==> src/rtl/tick_period_meter_if.sv <==
// Tick-stream measurement bus for tick_period_meter.
//   tick_in  : tick stream (one high cycle per tick), driven by the source
//   k_out    : last measured interval (number of low cycles between ticks)
//   k_valid  : one-cycle strobe, k_out updated
//   overflow : one-cycle strobe, interval exceeded the counter range
//   locked   : stable-period indicator
// Modports: master = tick source / result consumer, slave = the meter.
interface tick_period_meter_if #(
  parameter int BIT_SZ = 16
);
  logic              tick_in;
  logic [BIT_SZ-1:0] k_out;
  logic              k_valid;
  logic              overflow;
  logic              locked;

  modport master (output tick_in, input k_out, k_valid, overflow, locked);
  modport slave  (input tick_in, output k_out, k_valid, overflow, locked);
endinterface

==> src/rtl/tick_period_meter.sv <==
// tick_period_meter: recovers the divider setting k from a tick stream whose
// ticks repeat every k+1 cycles. The first tick arms the block; every later
// tick reports the number of low cycles since the previous tick.
//
// Ports:
//   clk_in : single clock, rising edge
//   rst_n  : synchronous active-low reset
//   bus    : tick_period_meter_if.slave (tick_in in; k_out, k_valid,
//            overflow, locked out)
// Parameters:
//   BIT_SZ   : width of the measured interval
//   LOCK_CNT : consecutive identical measurements needed for locked (2..255)
// Build option:
//   TICK_PERIOD_LOCK_EN : when defined, the lock detector is built; when
//                         undefined, locked is tied to 0.
module tick_period_meter #(
  parameter int BIT_SZ   = 16,
  parameter int LOCK_CNT = 4
) (
  input  logic               clk_in,
  input  logic               rst_n,
  tick_period_meter_if.slave bus
);

  typedef enum logic {IDLE = 1'b0, RUN = 1'b1} state_t;

  localparam logic [BIT_SZ-1:0] GAP_MAX = {BIT_SZ{1'b1}};
  localparam logic [BIT_SZ-1:0] GAP_ONE = {{(BIT_SZ-1){1'b0}}, 1'b1};

  if (LOCK_CNT < 2 || LOCK_CNT > 255) begin : g_lock_cnt_range
    $error("tick_period_meter: LOCK_CNT must be in 2..255");
  end

  state_t            state_q, state_d;
  logic [BIT_SZ-1:0] gap_q, gap_d;
  logic [BIT_SZ-1:0] k_q, k_d;
  logic              k_valid_q, k_valid_d;
  logic              ovf_q, ovf_d;

  always_comb begin
    state_d   = state_q;
    gap_d     = gap_q;
    k_d       = k_q;
    k_valid_d = 1'b0;
    ovf_d     = 1'b0;
    case (state_q)
      IDLE: begin
        // First tick only arms; there is no earlier tick to measure from.
        if (bus.tick_in) begin
          state_d = RUN;
          gap_d   = '0;
        end
      end
      RUN: begin
        if (bus.tick_in) begin
          k_d       = gap_q;
          k_valid_d = 1'b1;
          gap_d     = '0;
        end else if (gap_q == GAP_MAX) begin
          // Counter saturated with no tick: give up and wait to re-arm.
          ovf_d   = 1'b1;
          state_d = IDLE;
          gap_d   = '0;
        end else begin
          gap_d = gap_q + GAP_ONE;
        end
      end
      default: begin
        state_d = IDLE;
        gap_d   = '0;
      end
    endcase
  end

  // Stage p0: measurement registers, outputs visible one cycle after the tick
  always_ff @(posedge clk_in) begin
    if (!rst_n) begin
      state_q   <= IDLE;
      gap_q     <= '0;
      k_q       <= '0;
      k_valid_q <= 1'b0;
      ovf_q     <= 1'b0;
    end else begin
      state_q   <= state_d;
      gap_q     <= gap_d;
      k_q       <= k_d;
      k_valid_q <= k_valid_d;
      ovf_q     <= ovf_d;
    end
  end

  assign bus.k_out    = k_q;
  assign bus.k_valid  = k_valid_q;
  assign bus.overflow = ovf_q;

`ifdef TICK_PERIOD_LOCK_EN
  localparam logic [7:0] LOCK_TGT = 8'(LOCK_CNT);

  logic [7:0] lock_q, lock_d;
  logic       locked_q, locked_d;

  // A zero count means no measurement since arming, so the next one
  // starts a fresh run regardless of the held k_out.
  always_comb begin
    lock_d = lock_q;
    if (ovf_d) begin
      lock_d = '0;
    end else if (k_valid_d) begin
      if (lock_q == 8'd0 || k_d != k_q) begin
        lock_d = 8'd1;
      end else if (lock_q != LOCK_TGT) begin
        lock_d = lock_q + 8'd1;
      end
    end
    locked_d = (lock_d == LOCK_TGT);
  end

  // Stage p0: lock registers, updated alongside k_valid
  always_ff @(posedge clk_in) begin
    if (!rst_n) begin
      lock_q   <= '0;
      locked_q <= 1'b0;
    end else begin
      lock_q   <= lock_d;
      locked_q <= locked_d;
    end
  end

  assign bus.locked = locked_q;
`else
  assign bus.locked = 1'b0;
`endif

endmodule

==> src/flat_wrapper.sv <==
// flat-port wrapper written by rule: the top's interface ports become plain ports
module tick_period_meter_flat 
#(
  parameter int BIT_SZ   = 16,
  parameter int LOCK_CNT = 4
)
  (clk_in, rst_n, bus_tick_in, bus_k_out, bus_k_valid, bus_overflow, bus_locked);
  tick_period_meter_if #(.BIT_SZ(BIT_SZ)) bus_i ();
  input  logic clk_in;
  input  logic rst_n;
  input wire logic [$bits(bus_i.tick_in)-1:0] bus_tick_in;
  output wire logic [$bits(bus_i.k_out)-1:0] bus_k_out;
  output wire logic [$bits(bus_i.k_valid)-1:0] bus_k_valid;
  output wire logic [$bits(bus_i.overflow)-1:0] bus_overflow;
  output wire logic [$bits(bus_i.locked)-1:0] bus_locked;
  assign bus_i.tick_in = bus_tick_in;
  assign bus_k_out = bus_i.k_out;
  assign bus_k_valid = bus_i.k_valid;
  assign bus_overflow = bus_i.overflow;
  assign bus_locked = bus_i.locked;
  tick_period_meter #(.BIT_SZ(BIT_SZ), .LOCK_CNT(LOCK_CNT)) u_core (.clk_in(clk_in), .rst_n(rst_n), .bus(bus_i));
endmodule
==> config.mk <==
export PLATFORM = ihp-sg13g2
export DESIGN_NAME = tick_period_meter_flat
export DESIGN_NICKNAME = d
export VERILOG_FILES = /design/src/rtl/tick_period_meter_if.sv /design/src/rtl/tick_period_meter.sv /design/src/flat_wrapper.sv
export SDC_FILE = /design/constraint.sdc
export NUM_CORES = 1
export LEC_CHECK = 0
export CAP_MARGIN = 20
export CORE_UTILIZATION = 29
export DETAILED_ROUTE_END_ITERATION = 10
export DONT_BUFFER_PORTS = 1
export PLACE_DENSITY = 0.56
export SYNTH_ARGS = -nofsm -noshare
export SYNTH_HDL_FRONTEND = slang
export SYNTH_SLANG_ARGS = --single-unit
==> constraint.sdc <==
create_clock -name clk_in -period 2.1 [get_ports clk_in]
set_input_delay 0.42 -clock clk_in [delete_from_list [all_inputs] [get_ports clk_in]]
set_output_delay 0.42 -clock clk_in [all_outputs]
set_load 0.01 [all_outputs]
==> flow_summary.json, run 1 <==
{
  "status": "complete, no violations",
  "nFillCells": 640,
  "period_share_pct": 58.3,
  "grt_overflow_total": 0,
  "rsz0062_at_grt": "false",
  "cts_setup_buffers": 0,
  "synth_seq_cells": 35,
  "slew-limit-headroom_pct": 85.5,
  "drc_errors": 0,
  "clock_path_buffers": 2,
  "hold_path_depth": 1,
  "die_w_um": 137,
  "fin_nets": 194,
  "totalPowerFinal_w": 0.00126,
  "design.die.area_um2": 18800,
  "critPathMaxFanout": 7,
  "tns_ns": 0,
  "syn_inst": 150,
  "grtUsagemetal4_pct": 0,
  "fmax_ghz": 0.816,
  "yosys_warnings": 1,
  "cp_cell_sequence": "and4_1 > nand4_1 > or3_1 > a21oi_1",
  "ys_seq_area_share_pct": 56.8,
  "worst-slew-pin-transition_ns": 0.363,
  "start_util_pct": 30.2,
  "cpPeakStageDelay_ns": 0.34,
  "seq_power_share_pct": 72.0,
  "rr_worst_depth": 4,
  "ir_drop_mv": 2.57,
  "drv_slew": 0,
  "dp_worst_setup_slack_ns": 0.869,
  "critPathKind": "flip-flop to flip-flop",
  "cp_slowest_cell": "nand4_1",
  "cp-end-kind": "flip-flop",
  "n_tap_cell": 0,
  "drt-initial-drc-count": 41,
  "metal2_usage_pct": 9.52,
  "worst-path-buf-inv": 0,
  "postSynthAreaPerCell_um2": 20.1,
  "antenna_found_initial": 0,
  "wl_per_cell_um": 23.5,
  "grtUsagemetal3_pct": 5.79,
  "area_growth_pct": 9.91,
  "path_clk_slew_ns": 0.04,
  "cp.required_ns": 2.20,
  "grt_pass1_vias": 1095,
  "wl_mm": 4.56,
  "p_int_w": 0.00108,
  "grt_max_degree": 20,
  "drive_gt1_share_pct": 7.22,
  "grt_busiest_layer": "Metal2",
  "dp_hpwl_mm": 3.33,
  "drv_cap": 0,
  "postCtsHoldBufs": 0,
  "ys_types": 28,
  "cp.arrival_ns": 1.32,
  "cts_buffers": 9,
  "track_usage_pct": 3.71,
  "core_area_um2": 10000,
  "io_buffers": 0,
  "h-tree-depth": 3,
  "die_h_um": 137,
  "firstDrtPassIters": 2,
  "p_sw_share_pct": 14.3,
  "pwr-share-comb_pct": 2.1,
  "switching_power_w": 0.000180,
  "power_frac_clock_pct": 25.9,
  "rows": 26,
  "drv_fanout": 0,
  "cts_sinks": 35,
  "num_io_pins": 22,
  "post_cts_resized": 0,
  "cts-root-buf": "buf_4",
  "avgViaCountPerCell": 5.52,
  "leakagePower_nw": 430,
  "finClkSkew_ns": 0.00525,
  "gp_congestion": 0.455,
  "grt_pass1_wl_mm": 7.39,
  "cts_tree": "done",
  "finalSetupViolCount": 0,
  "drtAntennaViolNets": 0,
  "vias": 1070,
  "worst_slack_ns": 0.875,
  "startpoint_type": "flip-flop",
  "path_delay_family": "simple AND/OR/NAND/NOR gates",
  "syn_area_um2": 3020,
  "n_antenna_cell": 0,
  "powerDensity_nw_per_um2": 379,
  "clock_latency_ns": 0.22,
  "hp-class": "input pin to flip-flop",
  "worst-path-stages": 4,
  "finalHoldViolations": 0,
  "period_minus_slack_ns": 1.23
}
==> placed cells by master (no fill, tap or decap), drive strengths merged <==
master	netlist	final
xnor2	7	7
nand2b	1	1
dfrbpq	35	35
nand3b	1	1
or3	3	3
nand3	4	4
and2	18	18
a21oi	6	6
nand2	9	9
xor2	4	4
nor3	2	2
nor4	3	3
mux2	14	14
buf	9	14
o21ai	7	7
tielo	1	1
and4	3	3
nor2	12	12
tiehi	1	35
nand4	4	4
inv	3	8
and3	3	3
==> kinds of logic (layout without fill, tap and decap cells) <==
family | after synthesis | count (layout) | share of synthesized area (%)
compound gates | 13 | 13 | 3.90
mux | 14 | 14 | 8.41
flops | 35 | 35 | 56.8
other cells | 2 | 36 | 0.480
buf+inv | 12 | 22 | 5.23
simple gates | 63 | 63 | 19.9
xor+xnor | 11 | 11 | 5.29
==> per-layer routing <==
layer / vias to the layer above / wire length, um
Metal1: 586 / -
Metal3: 6 / 2120
Metal2: 478 / 2420
Metal4: 0 / 28
Metal5: - / 0
==> flip-flops by register name (all words and copies together) (netlist names) <==
register             cells
u_core.bus.k_out        16
u_core.bus.k_valid       1
u_core.bus.overflow      1
u_core.gap_q            16
u_core.state_q           1
==> power by group through the flow <==
stage               Clock (W)  Sequential, W  Combinational (W)
floorplan                   0       0.000916          0.0000329
global placement            0       0.000917          0.0000259
detailed placement          0       0.000917          0.0000257
CTS                  0.000345       0.000905          0.0000258
global route         0.000370       0.000905          0.0000301
finish               0.000325       0.000906          0.0000264
==> area by class of cell <==
cell class                      instances  area (um^2)  area share, %
Sequential cell                        35         1710           51.6
Multi-Input combinational cell        101         1130           34.2
Tie cell                               36          261           7.87
Clock buffer                            9          131           3.93
Timing Repair Buffer                    5         36.3           1.09
Clock inverter                          5         27.2          0.820
Inverter                                3         16.3          0.492
==> synthesized netlist by cell type <==
library cell,n,area [um^2]
a21oi_1,6,54.4
and2_1,17,154
and2_2,1,10.9
and3_1,1,12.7
and3_2,2,25.4
and4_1,3,43.5
buf_1,4,29.0
buf_16,1,45.4
buf_4,3,43.5
buf_8,1,23.6
dfrbpq_1,35,1710
inv_1,3,16.3
mux2_1,14,254
nand2_1,9,65.3
nand2b_2,1,14.5
nand3_1,4,36.3
nand3b_1,1,12.7
nand4_1,4,43.5
nor2_1,12,87.1
nor3_1,1,9.07
nor3_2,1,16.3
nor4_1,3,32.7
o21ai_1,7,63.5
or3_1,3,38.1
tiehi,1,7.26
tielo,1,7.26
xnor2_1,7,102
xor2_1,4,58.1
==> stage by stage <==
step | hold WS (ns) | instance area (um^2) | util, % | cells
2_1_floorplan | 0.287 | 3270 | - | 184
3_3_place_gp | 0.326 | 3160 | 31.6 | 180
3_5_place_dp | 0.326 | 3160 | 31.6 | 180
4_1_cts | 0.268 | 3320 | 33.2 | 194
5_1_grt | 0.254 | 3320 | 33.2 | 194
6_report | 0.277 | 3320 | 33.2 | 194
==> path summary, 6_finish.rpt <==
kind	startpoint	to	slack, ns
max	u_core.gap_q[0]$_SDFFE_PN0P_	u_core.gap_q[14]$_SDFFE_PN0P_	0.87
min	rst_n	u_core.bus.k_out[2]$_SDFFE_PN0P_	0.28
min reg2reg	u_core.gap_q[7]$_SDFFE_PN0P_	u_core.gap_q[7]$_SDFFE_PN0P_	0.33
max reg2reg	u_core.gap_q[0]$_SDFFE_PN0P_	u_core.gap_q[14]$_SDFFE_PN0P_	0.87
==> worst register-to-register path, delay by kind of cell, from the launching register on <==
| kind | cells | stage delay [ns] |
|---|---|---|
| AO/OA/AOI/OAI | 1 | 0.08 |
| AND/OR/NAND/NOR | 3 | 0.77 |
| flip-flops | 1 | 0.26 |
Power figures use the tool's default switching activity.
==> run 2, diff against run 1 <==
--- a/config.mk
+++ b/config.mk
@@ -5,11 +5,12 @@
 export SDC_FILE = /design/constraint.sdc
 export NUM_CORES = 1
 export LEC_CHECK = 0
+export ABC_AREA = 1
 export CAP_MARGIN = 20
 export CORE_UTILIZATION = 29
 export DETAILED_ROUTE_END_ITERATION = 10
 export DONT_BUFFER_PORTS = 1
-export PLACE_DENSITY = 0.56
+export PLACE_DENSITY = 0.57
 export SYNTH_ARGS = -nofsm -noshare
 export SYNTH_HDL_FRONTEND = slang
 export SYNTH_SLANG_ARGS = --single-unit
==> constraint.sdc (replaced) <==
create_clock -name clk_in -period 1.1 [get_ports clk_in]
set_input_delay 0.22 -clock clk_in [delete_from_list [all_inputs] [get_ports clk_in]]
set_output_delay 0.22 -clock clk_in [all_outputs]
set_load 0.01 [all_outputs]
==> flow_summary.json, run 2 <==
{
  "status": "finished, violations left",
  "violations": "setup timing",
  "grt_max_degree": 20,
  "cts-root-buf": "buf_4",
  "synth_seq_cells": 35,
  "fin_nets": 235,
  "gp_congestion": 0.445,
  "cts_sinks": 35,
  "path_clk_slew_ns": 0.04,
  "worst_slack_ns": -0.0149,
  "grt_overflow_total": 0,
  "cpPeakStageDelay_ns": 0.19,
  "worstHoldStart": "rst_n",
  "multi_input_area_um2": 925,
  "critPathMaxFanout": 3,
  "muxShareOfSynthArea_pct": 0,
  "syn_inst": 170,
  "hp-class": "input pin to flip-flop",
  "worstReg2RegEnd": "u_core.gap_q[13]$_SDFFE_PN0P_",
  "cp_cell_sequence": "nand2_2 > nor2b_2 > nand2_2 > nor3_2 > nand4_1 > nor3_2 > buf_2 > nor2_1 > nor2_1",
  "cp.required_ns": 1.20,
  "finClkSkew_ns": 0.00323,
  "synthFlopType": "dfrbpq_1",
  "cp-end-kind": "flip-flop",
  "synth_top_area_share_pct": 60.8,
  "hold_path_depth": 2,
  "powerDensity_nw_per_um2": 731,
  "drtAntennaViolNets": 0,
  "drv_slew": 0,
  "layout_common_cells": "dfrbpq_1, tiehi, inv_1, a21oi_1",
  "synthTopCellsByArea": "dfrbpq_1, a21oi_1, o21ai_1",
  "synth_most_common_cell": "dfrbpq_1",
  "ys_seq_area_share_pct": 60.8,
  "track_usage_pct": 3.86,
  "nFillCells": 601,
  "drc_errors": 0,
  "yosys_warnings": 1,
  "io_buffers": 0,
  "reg2reg_slack_ns": -0.01,
  "synth_comb_area_leader": "simple AND/OR/NAND/NOR gates",
  "startpoint_type": "flip-flop",
  "n_tap_cell": 0,
  "dp_worst_setup_slack_ns": 0.00541,
  "die_w_um": 134,
  "dp_hpwl_mm": 3.33,
  "wl_per_cell_um": 18.8,
  "yosysTopAreaCell": "dfrbpq_1",
  "rows": 25,
  "clock_path_buffers": 2,
  "finalSetupViolCount": 2,
  "firstDrtPassIters": 4,
  "hold_end": "u_core.gap_q[8]$_SDFFE_PN0P_",
  "synthXorXnorAreaFrac_pct": 0,
  "n_antenna_cell": 0,
  "wl_mm": 4.42,
  "num_io_pins": 22,
  "ir_drop_mv": 3.39,
  "cts_tree": "done",
  "worst-slew-pin-transition_ns": 0.281,
  "die_h_um": 134,
  "rr_startpoint": "u_core.gap_q[1]$_SDFFE_PN0P_",
  "grt_pass1_wl_mm": 7.26,
  "finalHoldViolations": 0,
  "critPathKind": "flip-flop to flip-flop",
  "syn_area_um2": 2820,
  "totalPowerFinal_w": 0.00246,
  "regArea_um2": 1710,
  "synth-compound-area-share_pct": 13.1,
  "rr_worst_depth": 9,
  "path_delay_family": "simple AND/OR/NAND/NOR gates",
  "start_util_pct": 30.5,
  "slew-limit-headroom_pct": 88.8,
  "grt_pass1_vias": 1231,
  "period_minus_slack_ns": 1.11,
  "design.die.area_um2": 17900,
  "drv_cap": 0,
  "antenna_found_initial": 0,
  "vias": 1207,
  "cp_slowest_cell": "dfrbpq_1",
  "avgViaCountPerCell": 5.14,
  "ys_types": 19,
  "synthSimpleGateAreaFrac_pct": 19.0,
  "postSynthAreaPerCell_um2": 16.6,
  "drive_gt1_share_pct": 10.6,
  "final_core_util_pct": 36.4,
  "drt-initial-drc-count": 73,
  "clock_latency_ns": 0.22,
  "tns_ns": -0.0244,
  "cts_buffers": 9,
  "synthTopCellsByCount": "dfrbpq_1, inv_1, a21oi_1, nor2_1, o21ai_1",
  "leakagePower_nw": 377,
  "rsz0062_at_grt": "true",
  "cp.arrival_ns": 1.22,
  "drv_fanout": 0,
  "fmax_ghz": 0.897,
  "h-tree-depth": 3,
  "worst-path-buf-inv": 1,
  "period_share_pct": 101,
  "area_growth_pct": 19.6,
  "core_area_um2": 9250
}
## run 2: changes by cell type after synthesis, moves of 4 or more
cell,delta
nand2_2,+4
nor3_1,+6
and2_1,-16
inv_1,+22
buf_2,+4
a21oi_1,+16
nand2_1,+6
mux2_1,-14
nor2_1,+9
xor2_1,-4
o21ai_1,+10
xnor2_1,-7
## run 2: cell type report
| class | instances | share of cell area (%) |
|---|---|---|
| flip-flops and latches | 35 | 50.9 |
| clock buffers | 9 | 3.88 |
| repair buffers | 23 | 5.11 |
| tie cells | 36 | 7.75 |
| multi-input cells | 102 | 27.4 |
| inverters | 25 | 4.14 |
| clock inverters | 5 | 0.807 |
## run 2: timing repair
item	in CTS	in global routing
pin swaps	0	1
cloned	0	0
endpoints found under the setup margin	2	13
gates resized for setup	0	7
hold buffers	0	0
setup buffers	2	1
## run 2: worst reg2reg max path, stage by stage (launching register included)
cell	delay [ns]
dfrbpq_1	0.19
nand2_2	0.05
nor2b_2	0.07
nand2_2	0.07
nor3_2	0.10
nand4_1	0.16
nor3_2	0.15
buf_2	0.12
nor2_1	0.03
nor2_1	0.05
## run 2: worst max-delay path by stage
stage | from | endpoint | slack [ns] | cells after the start
2_1_floorplan | u_core.gap_q[0]$_SDFFE_PN0P_ | u_core.gap_q[14]$_SDFFE_PN0P_ | 0.03 | 9
3_3_place_gp | u_core.gap_q[1]$_SDFFE_PN0P_ | u_core.gap_q[12]$_SDFFE_PN0P_ | 0.02 | 8
3_5_place_dp | u_core.gap_q[5]$_SDFFE_PN0P_ | u_core.gap_q[13]$_SDFFE_PN0P_ | 0.005 | 7
4_1_cts | u_core.gap_q[5]$_SDFFE_PN0P_ | u_core.gap_q[13]$_SDFFE_PN0P_ | -0.006 | 7
5_1_grt | u_core.gap_q[3]$_SDFFE_PN0P_ | u_core.gap_q[13]$_SDFFE_PN0P_ | -0.14 | 7
6_report | u_core.gap_q[1]$_SDFFE_PN0P_ | u_core.gap_q[13]$_SDFFE_PN0P_ | -0.01 | 9
## run 2: cell families (layout without fill, tap and decap cells)
logic type / after synthesis / after routing
other cells: 2 / 36
flops: 35 / 35
buf+inv: 31 / 62
simple gates: 62 / 62
compound gates: 40 / 40
## run 2: power breakdown
part | internal [W] | total, W | switching (W)
clock | 0.000313 | 0.000609 | 0.000296
combinational | 0.0000195 | 0.0000681 | 0.0000486
sequential | 0.00176 | 0.00179 | 0.0000235
## run 2: per-stage QoR
step	area (um^2)	cells	hold WS, ns
2_1_floorplan	3070	204	0.265
3_3_place_gp	3160	218	0.278
3_5_place_dp	3160	218	0.282
4_1_cts	3330	234	0.0762
5_1_grt	3370	235	0.0662
6_report	3370	235	0.0829
## run 2: routing by layer
layer / GRT usage [%] / vias up / wire length [um] / part of all wire (%)
Metal2: 9.49 / 506 / 2270 / 51
Metal4: 0 / 2 / 101 / 2.3
Metal1: - / 679 / - / -
Metal3: 6.30 / 20 / 2020 / 46
Metal5: 0 / - / 32 / 0.72
==> run 3, diff against run 2 <==
--- a/config.mk
+++ b/config.mk
@@ -14,3 +14,4 @@
 export SYNTH_ARGS = -nofsm -noshare
 export SYNTH_HDL_FRONTEND = slang
 export SYNTH_SLANG_ARGS = --single-unit
+export TNS_END_PERCENT = 5
==> flow_summary.json, run 3 (synthesis results as in run 2) <==
{
  "rsz0062_at_grt": "true",
  "track_usage_pct": 3.86,
  "area_growth_pct": 19.3,
  "cp_slowest_cell": "dfrbpq_1",
  "cts_tree": "done",
  "antenna_found_initial": 0,
  "clock_path_buffers": 2,
  "finClkSkew_ns": 0.00330,
  "path_delay_family": "simple AND/OR/NAND/NOR gates",
  "fmax_ghz": 0.894,
  "clock_latency_ns": 0.22,
  "hold_end": "u_core.gap_q[8]$_SDFFE_PN0P_",
  "placed_area_um2": 3160,
  "worstHoldStart": "rst_n",
  "multi_input_area_um2": 933,
  "start_util_pct": 30.5,
  "gp_congestion": 0.445,
  "rows": 25,
  "drtAntennaViolNets": 0,
  "cp.required_ns": 1.21,
  "drv_fanout": 0,
  "hold_slack_ns": 0.0829,
  "grt_overflow_total": 0,
  "path_clk_slew_ns": 0.04,
  "dp_hpwl_mm": 3.33,
  "h-tree-depth": 3,
  "die_h_um": 134,
  "design_area_um2": 3360,
  "worstReg2RegEnd": "u_core.gap_q[13]$_SDFFE_PN0P_",
  "nFillCells": 606,
  "period_share_pct": 102,
  "finalHoldViolations": 0,
  "worst_slack_ns": -0.0184,
  "hold_path_depth": 2,
  "worst-path-buf-inv": 1,
  "cp-end-kind": "flip-flop",
  "cpPeakStageDelay_ns": 0.19,
  "drv_cap": 0,
  "ir_drop_mv": 3.39,
  "cts_sinks": 35,
  "dp_worst_setup_slack_ns": 0.00541,
  "leakagePower_nw": 376,
  "critPathMaxFanout": 3,
  "n_tap_cell": 0,
  "drv_slew": 0,
  "grt_max_degree": 20,
  "design.die.area_um2": 17900,
  "hp-class": "input pin to flip-flop",
  "violations": "setup timing",
  "reg2reg_slack_ns": -0.02,
  "totalPowerFinal_w": 0.00247,
  "status": "finished, violations left",
  "cp_cell_sequence": "nand2_2 > nor2b_2 > nand2_2 > nor3_2 > nand4_1 > nor3_2 > buf_2 > nor2_2 > nor2_2",
  "rr_worst_depth": 9,
  "layout_common_cells": "dfrbpq_1, tiehi, inv_1, a21oi_1",
  "powerDensity_nw_per_um2": 733,
  "avgViaCountPerCell": 5.13,
  "startpoint_type": "flip-flop",
  "n_antenna_cell": 0,
  "drive_gt1_share_pct": 11.6,
  "regArea_um2": 1710,
  "period_minus_slack_ns": 1.12,
  "wl_mm": 4.43,
  "critPathKind": "flip-flop to flip-flop",
  "wl_per_cell_um": 19.0,
  "drt-initial-drc-count": 68,
  "grt_pass1_wl_mm": 7.27,
  "worst-slew-pin-transition_ns": 0.279,
  "firstDrtPassIters": 4,
  "rr_startpoint": "u_core.gap_q[1]$_SDFFE_PN0P_",
  "fin_nets": 233,
  "grt_pass1_vias": 1235,
  "slew-limit-headroom_pct": 88.9,
  "cp.arrival_ns": 1.22,
  "num_io_pins": 22,
  "vias": 1196,
  "cts_buffers": 9,
  "finalSetupViolCount": 2,
  "drc_errors": 0,
  "core_area_um2": 9250,
  "cts-root-buf": "buf_4",
  "die_w_um": 134,
  "postCtsHoldBufs": 0,
  "io_buffers": 0
}
-- run 3: cell count changes in the layout (fill, tap and decap cells not counted) --
cell	change
buf_1	-2
nor2_1	-2
nor2_2	+2
-- run 3: report_power, final --
group | switching (W) | internal [W] | total, W
Sequential | 0.0000236 | 0.00176 | 0.00179
Clock | 0.000297 | 0.000313 | 0.000610
Combinational | 0.0000489 | 0.0000195 | 0.0000684
Total | 0.000370 | 0.00210 | 0.00247
-- run 3: worst reg2reg max path, stage delays in order (launching register included) --
cell and delay, ns:
dfrbpq_1 0.19, nand2_2 0.05, nor2b_2 0.08, nand2_2 0.07
nor3_2 0.10, nand4_1 0.16, nor3_2 0.14, buf_2 0.12
nor2_2 0.03, nor2_2 0.05
-- run 3: final cells by class --
class                           count  share of cell area (%)
Sequential cell                    35                    51.0
Inverter                           25                    4.15
Multi-Input combinational cell    102                    27.7
Timing Repair Buffer               21                    4.69
Clock buffer                        9                    3.88
Tie cell                           36                    7.77
Clock inverter                      5                   0.809
-- run 3: metrics by stage --
stage / util [%] / cells / TNS [ns]
2_1_floorplan: - / 204 / 0
3_3_place_gp: 34.2 / 218 / 0
3_5_place_dp: 34.2 / 218 / 0
4_1_cts: 35.9 / 232 / -0.0181
5_1_grt: 36.4 / 233 / -0.472
6_report: 36.4 / 233 / -0.0303
-- run 3: routing by layer --
layer | vias up | global-route usage [%] | wire (um)
Metal5 | - | 0 | 0
Metal1 | 675 | - | -
Metal3 | 19 | 6.30 | 2050
Metal4 | 0 | 0 | 127
Metal2 | 502 | 9.49 | 2250
-- run 3: how the worst max path moves through the flow --
stage,start,end,slack (ns),cells past startpoint
6_report,u_core.gap_q[1]$_SDFFE_PN0P_,u_core.gap_q[13]$_SDFFE_PN0P_,-0.02,9
4_1_cts,u_core.gap_q[1]$_SDFFE_PN0P_,u_core.gap_q[13]$_SDFFE_PN0P_,-0.01,9
3_5_place_dp,u_core.gap_q[5]$_SDFFE_PN0P_,u_core.gap_q[13]$_SDFFE_PN0P_,0.005,7
5_1_grt,u_core.gap_q[3]$_SDFFE_PN0P_,u_core.gap_q[14]$_SDFFE_PN0P_,-0.13,7
2_1_floorplan,u_core.gap_q[0]$_SDFFE_PN0P_,u_core.gap_q[14]$_SDFFE_PN0P_,0.03,9
3_3_place_gp,u_core.gap_q[1]$_SDFFE_PN0P_,u_core.gap_q[12]$_SDFFE_PN0P_,0.02,8
-- run 3: repair_timing --
item / CTS / global route
hold endpoints to repair: 0 / 0
resized for setup: 0 / 9
gates cloned: 0 / 0
pin swaps: 0 / 1
endpoints found under the setup margin: 2 / 13
setup buffers: 0 / 1
